**config.mk**
```make
export PLATFORM = ihp-sg13g2
export DESIGN_NAME = fifo_access_arbiter
export DESIGN_NICKNAME = d
export VERILOG_FILES = /design/src/rtl/fifo_ctrl_pkg.sv /design/src/rtl/fifo_access_arbiter_rr_arb2.sv /design/src/rtl/fifo_access_arbiter.sv
export SDC_FILE = /design/constraint.sdc
export NUM_CORES = 1
export LEC_CHECK = 0
export BUFFER_PORTS_ARGS = -buffer_cell sg13g2_buf_2
export CAP_MARGIN = 25
export CORE_UTILIZATION = 55
export DETAILED_ROUTE_END_ITERATION = 6
export GPL_TIMING_DRIVEN = 0
export HOLD_SLACK_MARGIN = 0.06
export PLACE_DENSITY = 0.95
export SLEW_MARGIN = 40
export SYNTH_ARGS = -nofsm -noshare
export SYNTH_HDL_FRONTEND = slang
export SYNTH_HIERARCHICAL = 1
export SYNTH_SLANG_ARGS = --single-unit
```
**constraint.sdc**
```tcl
create_clock -name clk -period 4.9 [get_ports clk]
set_input_delay 0.49 -clock clk [delete_from_list [all_inputs] [get_ports clk]]
set_output_delay 0.49 -clock clk [all_outputs]
set_load 0.05 [all_outputs]
```
**src/rtl/fifo_ctrl_pkg.sv**
```systemverilog
// fifo_ctrl_pkg: shared types for the FIFO access arbiter.
// Holds the control FSM encoding and the read return latency.
package fifo_ctrl_pkg;

  typedef enum logic [1:0] {
    IDLE  = 2'd0,
    RUN   = 2'd1,
    FLUSH = 2'd2,
    DONE  = 2'd3
  } state_t;

  localparam int RD_LAT = 2;

endpackage

```
**src/rtl/fifo_access_arbiter_rr_arb2.sv**
```systemverilog
// rr_arb2: two-requester round-robin grant.
// On a tie the requester not served last wins.
module rr_arb2 (
  input  logic clk,
  input  logic rst_n,
  input  logic i_req_w,
  input  logic i_req_r,
  output logic o_gnt_w,
  output logic o_gnt_r
);

  logic r_last_wr;

  // grant: single requester wins, tie goes to the one not served last
  always_comb begin
    o_gnt_w = 1'b0;
    o_gnt_r = 1'b0;
    if (i_req_w && i_req_r) begin
      o_gnt_w = !r_last_wr;
      o_gnt_r = r_last_wr;
    end else begin
      o_gnt_w = i_req_w;
      o_gnt_r = i_req_r;
    end
  end

  // remember who was served on the last grant
  always_ff @(posedge clk or negedge rst_n) begin
    if (!rst_n) begin
      r_last_wr <= 1'b0;
    end else if (o_gnt_w || o_gnt_r) begin
      r_last_wr <= o_gnt_w;
    end
  end

endmodule

```
**src/rtl/fifo_access_arbiter.sv**
```systemverilog
// fifo_access_arbiter: shares a single-port SRAM FIFO between
// one writer and one reader, with shadow count and flush drain.
module fifo_access_arbiter
  import fifo_ctrl_pkg::*;
#(
  parameter int WIDTH = 8,
  parameter int DEPTH = 1024,
  parameter int CW    = 10
) (
  input  logic             clk,
  input  logic             rst_n,
  input  logic             wr_valid,
  input  logic [WIDTH-1:0] wr_data,
  output logic             wr_ready,
  input  logic             rd_req,
  output logic             rd_ready,
  output logic             rd_valid,
  output logic [WIDTH-1:0] rd_data,
  input  logic             flush,
  output logic             flush_done,
  output logic [WIDTH-1:0] fifo_din,
  output logic             fifo_we_n,
  output logic             fifo_oe_n,
  input  logic [WIDTH-1:0] fifo_dout,
  output logic [CW-1:0]    count,
  output logic             full,
  output logic             empty
);

  state_t r_state;
  state_t w_next;

  logic [CW-1:0]     r_count;
  logic              r_we_n;
  logic [WIDTH-1:0]  r_din;
  logic [RD_LAT-1:0] r_v;
  logic [RD_LAT-1:0] r_disc;
  logic              r_rd_valid;
  logic [WIDTH-1:0]  r_rd_data;

  logic w_run;
  logic w_elig_w;
  logic w_elig_r;
  logic w_gnt_w;
  logic w_gnt_r;
  logic w_flush_rd;
  logic w_issue_rd;
  logic w_in_flight;

  assign full  = (r_count == CW'(DEPTH - 1));
  assign empty = (r_count == '0);
  assign count = r_count;

  assign w_run    = (r_state == RUN);
  assign w_elig_w = w_run && wr_valid && !full;
  assign w_elig_r = w_run && rd_req && !empty;

  rr_arb2 u_arb (
    .clk     (clk),
    .rst_n   (rst_n),
    .i_req_w (w_elig_w),
    .i_req_r (w_elig_r),
    .o_gnt_w (w_gnt_w),
    .o_gnt_r (w_gnt_r)
  );

  assign w_flush_rd  = (r_state == FLUSH) && !empty;
  assign w_issue_rd  = w_gnt_r || w_flush_rd;
  assign w_in_flight = |r_v;

  assign fifo_we_n = r_we_n;
  assign fifo_oe_n = ~r_v[0];
  assign fifo_din  = r_din;
  assign rd_valid  = r_rd_valid;
  assign rd_data   = r_rd_data;

  // state register
  always_ff @(posedge clk or negedge rst_n) begin
    if (!rst_n) begin
      r_state <= IDLE;
    end else begin
      r_state <= w_next;
    end
  end

  // next state and handshake outputs
  always_comb begin
    w_next     = r_state;
    wr_ready   = 1'b0;
    rd_ready   = 1'b0;
    flush_done = 1'b0;
    unique case (r_state)
      IDLE:  w_next = RUN;
      RUN:   if (flush) w_next = FLUSH;
      FLUSH: if (empty && !w_in_flight) w_next = DONE;
      DONE: begin
        flush_done = 1'b1;
        w_next     = RUN;
      end
    endcase
    wr_ready = w_gnt_w;
    rd_ready = w_gnt_r;
  end

  // shadow occupancy; write and read never accepted together
  always_ff @(posedge clk or negedge rst_n) begin
    if (!rst_n) begin
      r_count <= '0;
    end else if (w_gnt_w) begin
      r_count <= r_count + 1'b1;
    end else if (w_issue_rd) begin
      r_count <= r_count - 1'b1;
    end
  end

  // drive write pins for the cycle after accept
  always_ff @(posedge clk or negedge rst_n) begin
    if (!rst_n) begin
      r_we_n <= 1'b1;
      r_din  <= '0;
    end else begin
      r_we_n <= ~w_gnt_w;
      if (w_gnt_w) r_din <= wr_data;
    end
  end

  // read return pipe; discard tag marks flush reads
  always_ff @(posedge clk or negedge rst_n) begin
    if (!rst_n) begin
      r_v        <= '0;
      r_disc     <= '0;
      r_rd_valid <= 1'b0;
      r_rd_data  <= '0;
    end else begin
      r_v        <= {r_v[RD_LAT-2:0], w_issue_rd};
      r_disc     <= {r_disc[RD_LAT-2:0], w_flush_rd};
      r_rd_valid <= r_v[RD_LAT-1] && !r_disc[RD_LAT-1];
      if (r_v[RD_LAT-1] && !r_disc[RD_LAT-1]) begin
        r_rd_data <= fifo_dout;
      end
    end
  end

endmodule

```
# [Word level (Yosys, flattened, before mapping)]
# Cells that the tools add are included.
[totals] regBits=35 input_bits=21 word_cells=48
[classes] addsub=2 eq_ne=6 muxes=8 n_bitwise=2 n_reduce_logical=21
[ops] operator="2-to-1 mux 10 bit" count=2
[ops] operator="adder 10 x 1 -> 10 bit (second input constant)" count=1
[ops] operator="== test 10 bit (second input constant)" count=1
[ops] operator="logical NOT 10 bit" count=1
[ops] operator="subtractor 10 x 1 -> 10 bit (second input constant)" count=1
[ops] operator="logical AND 1 bit" count=8
[ops] operator="one-hot mux 2 bit (3 select lines)" count=1
[ops] operator="logical NOT 1 bit" count=5
[ops] operator="== test 2 bit (second input constant)" count=2
[ops] operator="2-to-1 mux 2 bit" count=2
[ops] operator="OR reduction 2 bit" count=2
[ops] operator="2-to-1 mux 1 bit" count=3
[ops] operator="== test 2 x 1 -> 1 bit (second input constant)" count=1
[ops] operator="logical NOT 2 bit" count=1
[ops] operator="logical OR 1 bit" count=2
[ops] operator="!= test 2 x 1 -> 1 bit (second input constant)" count=1
[ops] operator="!= test 2 bit (second input constant)" count=1
[ops] operator="inverter 1 bit" count=2
[ops] operator="AND reduction 2 bit" count=1
[ops] operator="nonzero test 2 bit" count=1

# [Depth between registers and ports, before layout]
# Gate-level depths: netlist of the first run.
[depth] ltp_word=8 mapped_depth=12 mapped_depth_nobuf=11

# [Modules after synthesis]
# The synthesis of the first run kept the hierarchy.
[by_module_without_submodules] module="fifo_access_arbiter" instances=1 cells_per_inst=134 area_each_um2=2824.9 seq_area_each_um2=1665.6
[by_module_without_submodules] module="rr_arb2" instances=1 cells_per_inst=7 area_each_um2=98.0 seq_area_each_um2=49.0

# [Least setup slack after synthesis of the first run]
# OpenSTA, ideal clock, no wires.
[synth_timing] kind="reg-to-reg" from="register r_count[0] (netlist: count[0])" to="register r_count[8] (netlist: count[8])" setup_ps=130 arrival_ps=2283 required_ps=4770 slack_ps=2487 path_stages_with_launch=12 n_path_buf=2 synth_period_minus_slack_ps=2413 cell_sequence="dfrbpq_1 > buf_16 > nor4_2 > nand3_1 > nor2_2 > nor2_1 > a21oi_1 > buf_8 > and3_2 > nor2b_1 > a22oi_1 > xnor2_1"
[synth_via] elab_cells_between_ends=16
[synth_rtl] item="start: declaration" line_no="fifo_access_arbiter.sv:33" source="logic [CW-1:0] r_count;"
[synth_rtl] item="start signal: assignment" line_no="fifo_access_arbiter.sv:110" source="r_count <= r_count + 1'b1;"
[synth_rtl] item="start signal: assignment" line_no="fifo_access_arbiter.sv:112" source="r_count <= r_count - 1'b1;"
[synth_rtl] item="logical NOT 10 bit *" line_no="fifo_access_arbiter.sv:51" source="assign empty = (r_count == '0);"
[synth_rtl] item="named net empty" line_no="fifo_access_arbiter.sv:27" source="output logic empty"
[synth_rtl] item="logical NOT 1 bit *" line_no="fifo_access_arbiter.sv:56" source="assign w_elig_r = w_run && rd_req && !empty;"
[synth_rtl] item="logical AND 1 bit *" line_no="fifo_access_arbiter.sv:56"
[synth_rtl] item="named net w_elig_r" line_no="fifo_access_arbiter.sv:43" source="logic w_elig_r;"
[synth_rtl] item="logical AND 1 bit *" line_no="fifo_access_arbiter_rr_arb2.sv:18" source="if (i_req_w && i_req_r) begin"
[synth_rtl] item="2-to-1 mux 1 bit *" line_no="fifo_access_arbiter_rr_arb2.sv:18"
[synth_rtl] item="named net wr_ready" line_no="fifo_access_arbiter.sv:14" source="output logic wr_ready,"
[synth_rtl] item="2-to-1 mux 10 bit or nonzero test 2 bit (tied branches)"
# Mark *: on every way through the listed nets, which the timed path passes. The rest lies on a longest branch. The select of a mux whose other input is x is not followed.
# A chain may end at the register's enable or synchronous reset.

# [Worst setup path in the final report of the first run]
[layout_timing] from="register r_count[0] (netlist: count[0])" to="register r_count[8] (netlist: count[8])"
[layout_via] elab_chain_cells=7 elab_cells_between_ends=16
[layout_rtl] item="logical NOT 10 bit *" line_no="fifo_access_arbiter.sv:51"
[layout_rtl] item="logical NOT 1 bit *" line_no="fifo_access_arbiter.sv:56"
[layout_rtl] item="logical AND 1 bit *" line_no="fifo_access_arbiter.sv:56"
[layout_rtl] item="named net w_elig_r" line_no="fifo_access_arbiter.sv:43"
[layout_rtl] item="logical AND 1 bit" line_no="fifo_access_arbiter_rr_arb2.sv:18"
[layout_rtl] item="2-to-1 mux 1 bit" line_no="fifo_access_arbiter_rr_arb2.sv:18"
[layout_rtl] item="logical OR 1 bit" line_no="fifo_access_arbiter.sv:68" source="assign w_issue_rd = w_gnt_r || w_flush_rd;"
[layout_rtl] item="nonzero test 2 bit (no source line)"
# Marks and branches as above.

==> run metrics, run 1 <==
outcome finished clean; Int Pwr 829 uW; Synth top area share 58.7%; IO Count 55; switching share of power 35.5%; initial antenna violation count 0; final core occ 73.7%; global router's overall resource usage 7.08%; reg2reg start count[0]; Combinational Power Share 40.5%; synth top area cells dfrbpq_1, mux2_1, xnor2_1, nand2_1, nor2_1; vias per cell 5.74; Taps Inserted 0; Core Area 4930 sq um; crit path kind reg2reg; Avg Cell Area, Syn 20.7 sq um; area grow syn2layout 24.4%; worst path cell trace buf_16 > buf_1 > nor4_2 > nand3_1 > nor2_2 > nor2_1 > a21oi_1 > buf_8 > buf_1 > and3_2 > nor2b_1 > a22oi_1 > xnor2_1; Slew HR 89.6%; clock sinks 35; pin count of the biggest net entering global routing 9; ant diodes 0; sequential-to-total area share from yosys stat 58.7%; cell family contributing the most delay on the critical path simple AND/OR/NAND/NOR gates; post-synth top area cell dfrbpq_1; crit path capture type flop; Final nets 236; Setup Fix Bufs, Post-CTS 0; PD cells 354 nW/um^2; DP Worst Slack 2600 ps; Mapped Cells 141; Crit path top cell by count buf_1; Detail Route Antenna Nets 0; DRC viols 0; TNS Setup 0 ps; number of distinct library cells after synthesis 30; RSZ-0062 raised after global routing no; CP peak stage delay 290 ps; crit path max-delay cell type nor4_2; Worst Hold Launch r_disc[0]; Peak Freq 0.425 GHz; Hold WC Path Type reg2reg; YS warnings 4; Max VDD drop 2.72 mV; WP buf/inv 4; Slew @ Worst Pin 260 ps; share of cells above drive strength 1 33.9%; Clk Latency, worst-skew pair 210 ps; RD Place Congestion 0.492; Iteration-0 DRC Markers 103; Final setup viols 0; max-fanout violation count 0; Congestion Overflow GR 0; CTS tree done; Initial Utilization 59.3%; first-pass GRT wire length 8.77 mm; H-tree depth 3; die area 11600 sq um; max-cap violations 0; DP HPWL 4.55 mm; Max clock buf depth 2; cts hold-fix bufs 0; WP data required 4990 ps; most frequent cell after synthesis dfrbpq_1; number of buffers created by CTS 9; Wirelength per Cell 26.1 um; Final Hold Viols 0; largest fanout on the critical path 8; post-synth net total 162; #FFs+latches synth 35; row count 18; drt pass-1 iters 4; Final Cycle Share 48.0%; DRT Wirelength 5.69 mm; crit path DAT 2450 ps; Die Span Y 108 um; final worst slack 2550 ps; static leakage 106 nW; Flop pwr share 48.8%; number of global-route vias before repair 1321; I/O Buffers 54; via count 1252; Worst Setup SP count[0]; Post-Syn Area 2920 sq um; clk slew on worst S/H paths 40 ps; final period demand of the worst path 2350 ps; startpoint types flop; Net Sw Power 457 uW; Final Skew 4.53 ps; Post-CTS Resized 0; max-slew violation count 0; dominant synthesized flop cell dfrbpq_1; Fin Hold WS 212 ps; Final Power 1.29 mW; Root Driver buf_4; chip width 108 um; clock network power share 10.6%; commonest cells in the netlist dfrbpq_1, mux2_1, nand2_1, nor2_1, nand3_1
## sequential cells by signal, summed over array words and instances, names as in the netlist
name and count:
count 10, rd_valid 1, r_disc 2, fifo_we_n 1, r_state 2, u_arb/r_last_wr 1, rd_data 8, r_v 2
fifo_din 8
## layer usage
metal   GRT usage (%)  wire length (um)
Metal5              0                 0
Metal4              0               102
Metal3           9.89              2380
Metal2           19.7              3200
## power by group through the flow
stage	logic (mW)	clock network [mW]	registers (mW)
6_report	0.521	0.137	0.628
5_1_grt	0.552	0.154	0.641
4_1_cts	0.525	0.139	0.629
3_5_place_dp	0.523	0	0.633
3_3_place_gp	0.504	0	0.622
2_1_floorplan	0.213	0	0.787
## cells by family after synthesis
family                    after synthesis  synth area share (%)
and+or+nand+nor                        58                  18.6
DFF                                    35                  58.7
muxes                                  16                  9.93
AOI/OAI and AO/OA                      13                  4.34
buffers and inverters                  11                  4.47
xor gates and xnor gates                8                  3.97
## cells in the final DEF (no fill, tap or decap)
cell / synthesis / final
and3_2: 1 / 1
and4_2: 1 / 1
a21oi_1: 6 / 6
nor2_1: 9 / 9
buf_8: 1 / 1
or3_2: 1 / 1
xnor2_1: 6 / 6
and2_1: 6 / 6
and2_2: 1 / 1
nor2b_1: 5 / 5
and3_1: 1 / 1
a22oi_1: 2 / 2
dfrbpq_1: 35 / 35
nand3_1: 7 / 7
buf_1: 2 / 11
buf_16: 1 / 1
nor4_1: 1 / 1
a221oi_1: 1 / 1
nand4_1: 4 / 4
inv_1: 6 / 11
buf_2: 0 / 54
nand2b_1: 2 / 2
nor2_2: 2 / 2
nand2b_2: 1 / 1
mux2_1: 16 / 16
buf_4: 1 / 10
o21ai_1: 4 / 4
nor4_2: 1 / 1
nor3_1: 5 / 5
nand2_1: 10 / 10
xor2_1: 2 / 2
## final timing paths
path | depth (start not counted) | end | slack [ps]
worst max register to register | 13 | count[8] | 2550
worst min register to register | 0 | r_disc[1] | 210
worst max-delay path | 13 | count[8] | 2550
max in group asynchronous | 3 | r_disc[1] | 3920
worst min-delay path | 0 | r_disc[1] | 210
min in group asynchronous | 2 | count[1] | 660
## per-stage QoR
stage	cell area, sq um	std cells
3_5_place_dp	3480	204
3_3_place_gp	3410	195
4_1_cts	3640	218
6_report	3640	218
2_1_floorplan	2920	141
5_1_grt	3640	218
## cell type report
cell class | instances | area [sq um]
inverter | 6 | 32.7
fill | 227 | 1300
sequential | 35 | 1710
clock inverter | 5 | 27.2
multi-input combinational | 95 | 1080
buffer | 5 | 98.0
clock buffer | 9 | 131
timing repair buffer | 63 | 555
No activity file was read; power rests on OpenSTA's default activity.
==> run 2, diff against run 1 <==
- ABC_AREA: not set -> 1
- CORE_UTILIZATION: 55 -> 52
- PLACE_DENSITY: 0.95 -> 0.91
- clock period: 4.9 -> 2.31 ns (I/O delays scaled with it)
==> run 2 against run 1 <==
Compared with the run above:
- maximum frequency increased by 10%
- synthesized area rose by 9.5%
- power grew 150%
- sequential share of layout area shrank 3.8 points
- worst setup slack got worse by 2400 ps
- critical path type unchanged
- critical path depth up 1
- synthesized cell count grew 16%
==> run metrics, run 2 <==
Final Hold Viols 0 (unchanged); Wirelength per Cell 24.4 um (-6.5%); DP HPWL 4.71 mm (+3.5%); Max VDD drop 4.14 mV (+52%); IO Count 55 (unchanged); initial antenna violation count 0 (unchanged); global router's overall resource usage 6.77% (-0.31 points); Slew HR 90.6% (+0.95 points); WL Metal2 3.21 mm (+0.22%); Avg Cell Area, Syn 19.6 sq um (-5.3%); die area 12900 sq um (+11%); Post-DP Area 3780 sq um (+8.7%); number of distinct library cells after synthesis 31 (+3.3%); crit path kind reg2reg; RD Place Congestion 0.487 (-0.98%); Hold WC Path Type in2reg; WHS Path Cells 2 (+2); static leakage 149 nW (+41%); max-slew violation count 0 (unchanged); commonest cells in the netlist dfrbpq_1, mux2_1, nand2_2, o21ai_1; Congestion Overflow GR 0 (unchanged); final core occ 67.3% (-6.4 points); outcome finished clean; YS warnings 4 (unchanged); WP data required 2410 ps (-2580 ps); Multi-input gate area 1240 sq um (+15%); Worst Hold Launch flush; clock sinks 35 (unchanged); Taps Inserted 0 (unchanged); DRT Wirelength 5.92 mm (+4.2%); Synth top area share 53.6% (-5.1 points); register area 1710 sq um (unchanged); DRC viols 0 (unchanged); Iteration-0 DRC Markers 65 (-37%); DR WL Metal4 76 um (-25%); PD cells 810 nW/um^2 (+130%); row count 20 (+2); chip width 113 um (+5.1%); via count 1370 (+9.4%); most frequent cells in the layout buf_2, dfrbpq_1, inv_1, mux2_1, nand2_2; Final nets 261 (+11%); fill cell count 278 (+22%); Mapped Cells 163 (+16%); post-synth top area cell dfrbpq_1; Peak Freq 0.468 GHz (+10%); crit path capture type flop; dominant synthesized flop cell dfrbpq_1; #FFs+latches synth 35 (unchanged); crit path DAT 2230 ps (-220 ps); Final Cycle Share 92.4% (+44 points); CTS tree done; most frequent cell after synthesis dfrbpq_1; max-cap violations 0 (unchanged); FF-to-FF setup slack 170 ps (-2370 ps); Slew @ Worst Pin 236 ps (-23.8 ps); Hold EP r_state[0]; vias per cell 5.64 (-1.8%); Final Skew 5.09 ps (+0.554 ps); drt pass-1 iters 4 (unchanged); pin count of the biggest net entering global routing 9 (unchanged); number of global-route vias before repair 1412 (+6.9%); cts hold-fix bufs 0 (unchanged); Core Area 5880 sq um (+19%); Detail Route Antenna Nets 0 (unchanged); first-pass GRT wire length 9.21 mm (+5.0%); startpoint types flop; clk slew on worst S/H paths 40 ps (about the same); Max clock buf depth 2 (unchanged); max FFs per register 10 (unchanged); commonest non-fill, non-tap cell in the layout buf_2; final instance area 3960 sq um (+8.8%); largest fanout on the critical path 8 (unchanged); Reg2Reg Depth 14 (+1); H-tree depth 3 (unchanged); number of buffers created by CTS 9 (unchanged); Die Span Y 113 um (+5.1%); post-synth net total 184 (+14%); Initial Utilization 54.4% (-4.8 points); area grow syn2layout 23.6%; Final setup viols 0 (unchanged); R2R Path End count[8]; synth top area cells dfrbpq_1, mux2_1, nand2_2, xnor2_1, o21ai_1; reg2reg start count[3]; sequential-to-total area share from yosys stat 53.6% (-5.1 points); final period demand of the worst path 2140 ps (-218 ps); max-fanout violation count 0 (unchanged); share of cells above drive strength 1 40.7% (+6.8 points); RSZ-0062 raised after global routing no; Clk Latency, worst-skew pair 230 ps (+20 ps); ant diodes 0 (unchanged); Post-Syn Area 3200 sq um (+9.5%); I/O Buffers 54 (unchanged); Metal3 routed WL 2.64 mm (+11%); Root Driver buf_4
-- run 2: cell types whose count changed in the layout (fill, tap and decap cells not counted), moves of 4 or more --
cell / before / now
and2_1: 6 / 2
inv_1: 11 / 16
nand2_2: 0 / 14
nor2_1: 9 / 4
nor3_1: 5 / 0
o21ai_1: 4 / 12
xnor2_1: 6 / 10
-- run 2: cells by family after synthesis --
| family | synth area share [%] |
|---|---|
| buf+inv | 7.94 |
| simple gates | 17.5 |
| xor+xnor | 5.44 |
| flops | 53.6 |
| mux | 9.07 |
| compound gates | 6.46 |
-- run 2: per-layer routing --
layer   share of wire (%)  GRT usage, %  vias up
Metal1                  -             -      732
Metal2                 54          17.3      622
Metal3                 45          10.5       16
Metal4                1.3             0        0
Metal5                  0             0        -
-- run 2: timing repair --
item | in CTS | in global routing
cloned | 0 | 0
setup buffers | 0 | 1
pin swaps | 0 | 3
endpoints found under the setup margin | 1 | 2
gates resized for setup | 1 | 3
-- run 2: worst max-delay path, stage by stage, from the launching register on --
cell	delay, ps
dfrbpq_1	230
inv_2	70
nand4_1	130
nor3_2	100
nand2_2	90
and3_1	130
a21oi_2	130
buf_16	110
buf_4	140
buf_8	100
buf_2	140
xnor2_1	180
nand4_1	210
o21ai_1	150
xnor2_1	110
-- run 2: where the power goes --
group          switching [mW]  internal [mW]
combinational           0.943          0.582
sequential              0.156           1.23
clock                   0.145          0.149
-- run 2: worst max-delay path by stage --
stage,depth (start not counted),endpoint,from
2_1_floorplan,16,count[9],count[7]
3_3_place_gp,16,count[8],count[3]
3_5_place_dp,14,count[8],count[3]
4_1_cts,14,count[8],count[3]
5_1_grt,14,count[8],count[3]
6_report,14,count[8],count[3]
-- run 2: final cells by class --
cell class | instances | area share (%)
flip-flops and latches | 35 | 43.3
multi-input cells | 105 | 31.4
repair buffers | 66 | 14.9
inverters | 18 | 3.53
clock buffers | 9 | 3.30
plain buffers | 5 | 2.89
clock inverters | 5 | 0.688
-- run 2: per-stage QoR --
step / setup TNS (ps) / hold WS (ps) / setup slack (ps) / std cells / total power [mW]
floorplan: 0 / 184 / 71.5 / 163 / 2.52
global placement: 0 / 184 / 490 / 217 / 2.86
detailed placement: -114 / 191 / -114 / 228 / 2.92
CTS: 0 / 150 / 6.78 / 242 / 3.22
global route: 0 / 141 / 25.4 / 243 / 3.38
finish: 0 / 157 / 175 / 243 / 3.21
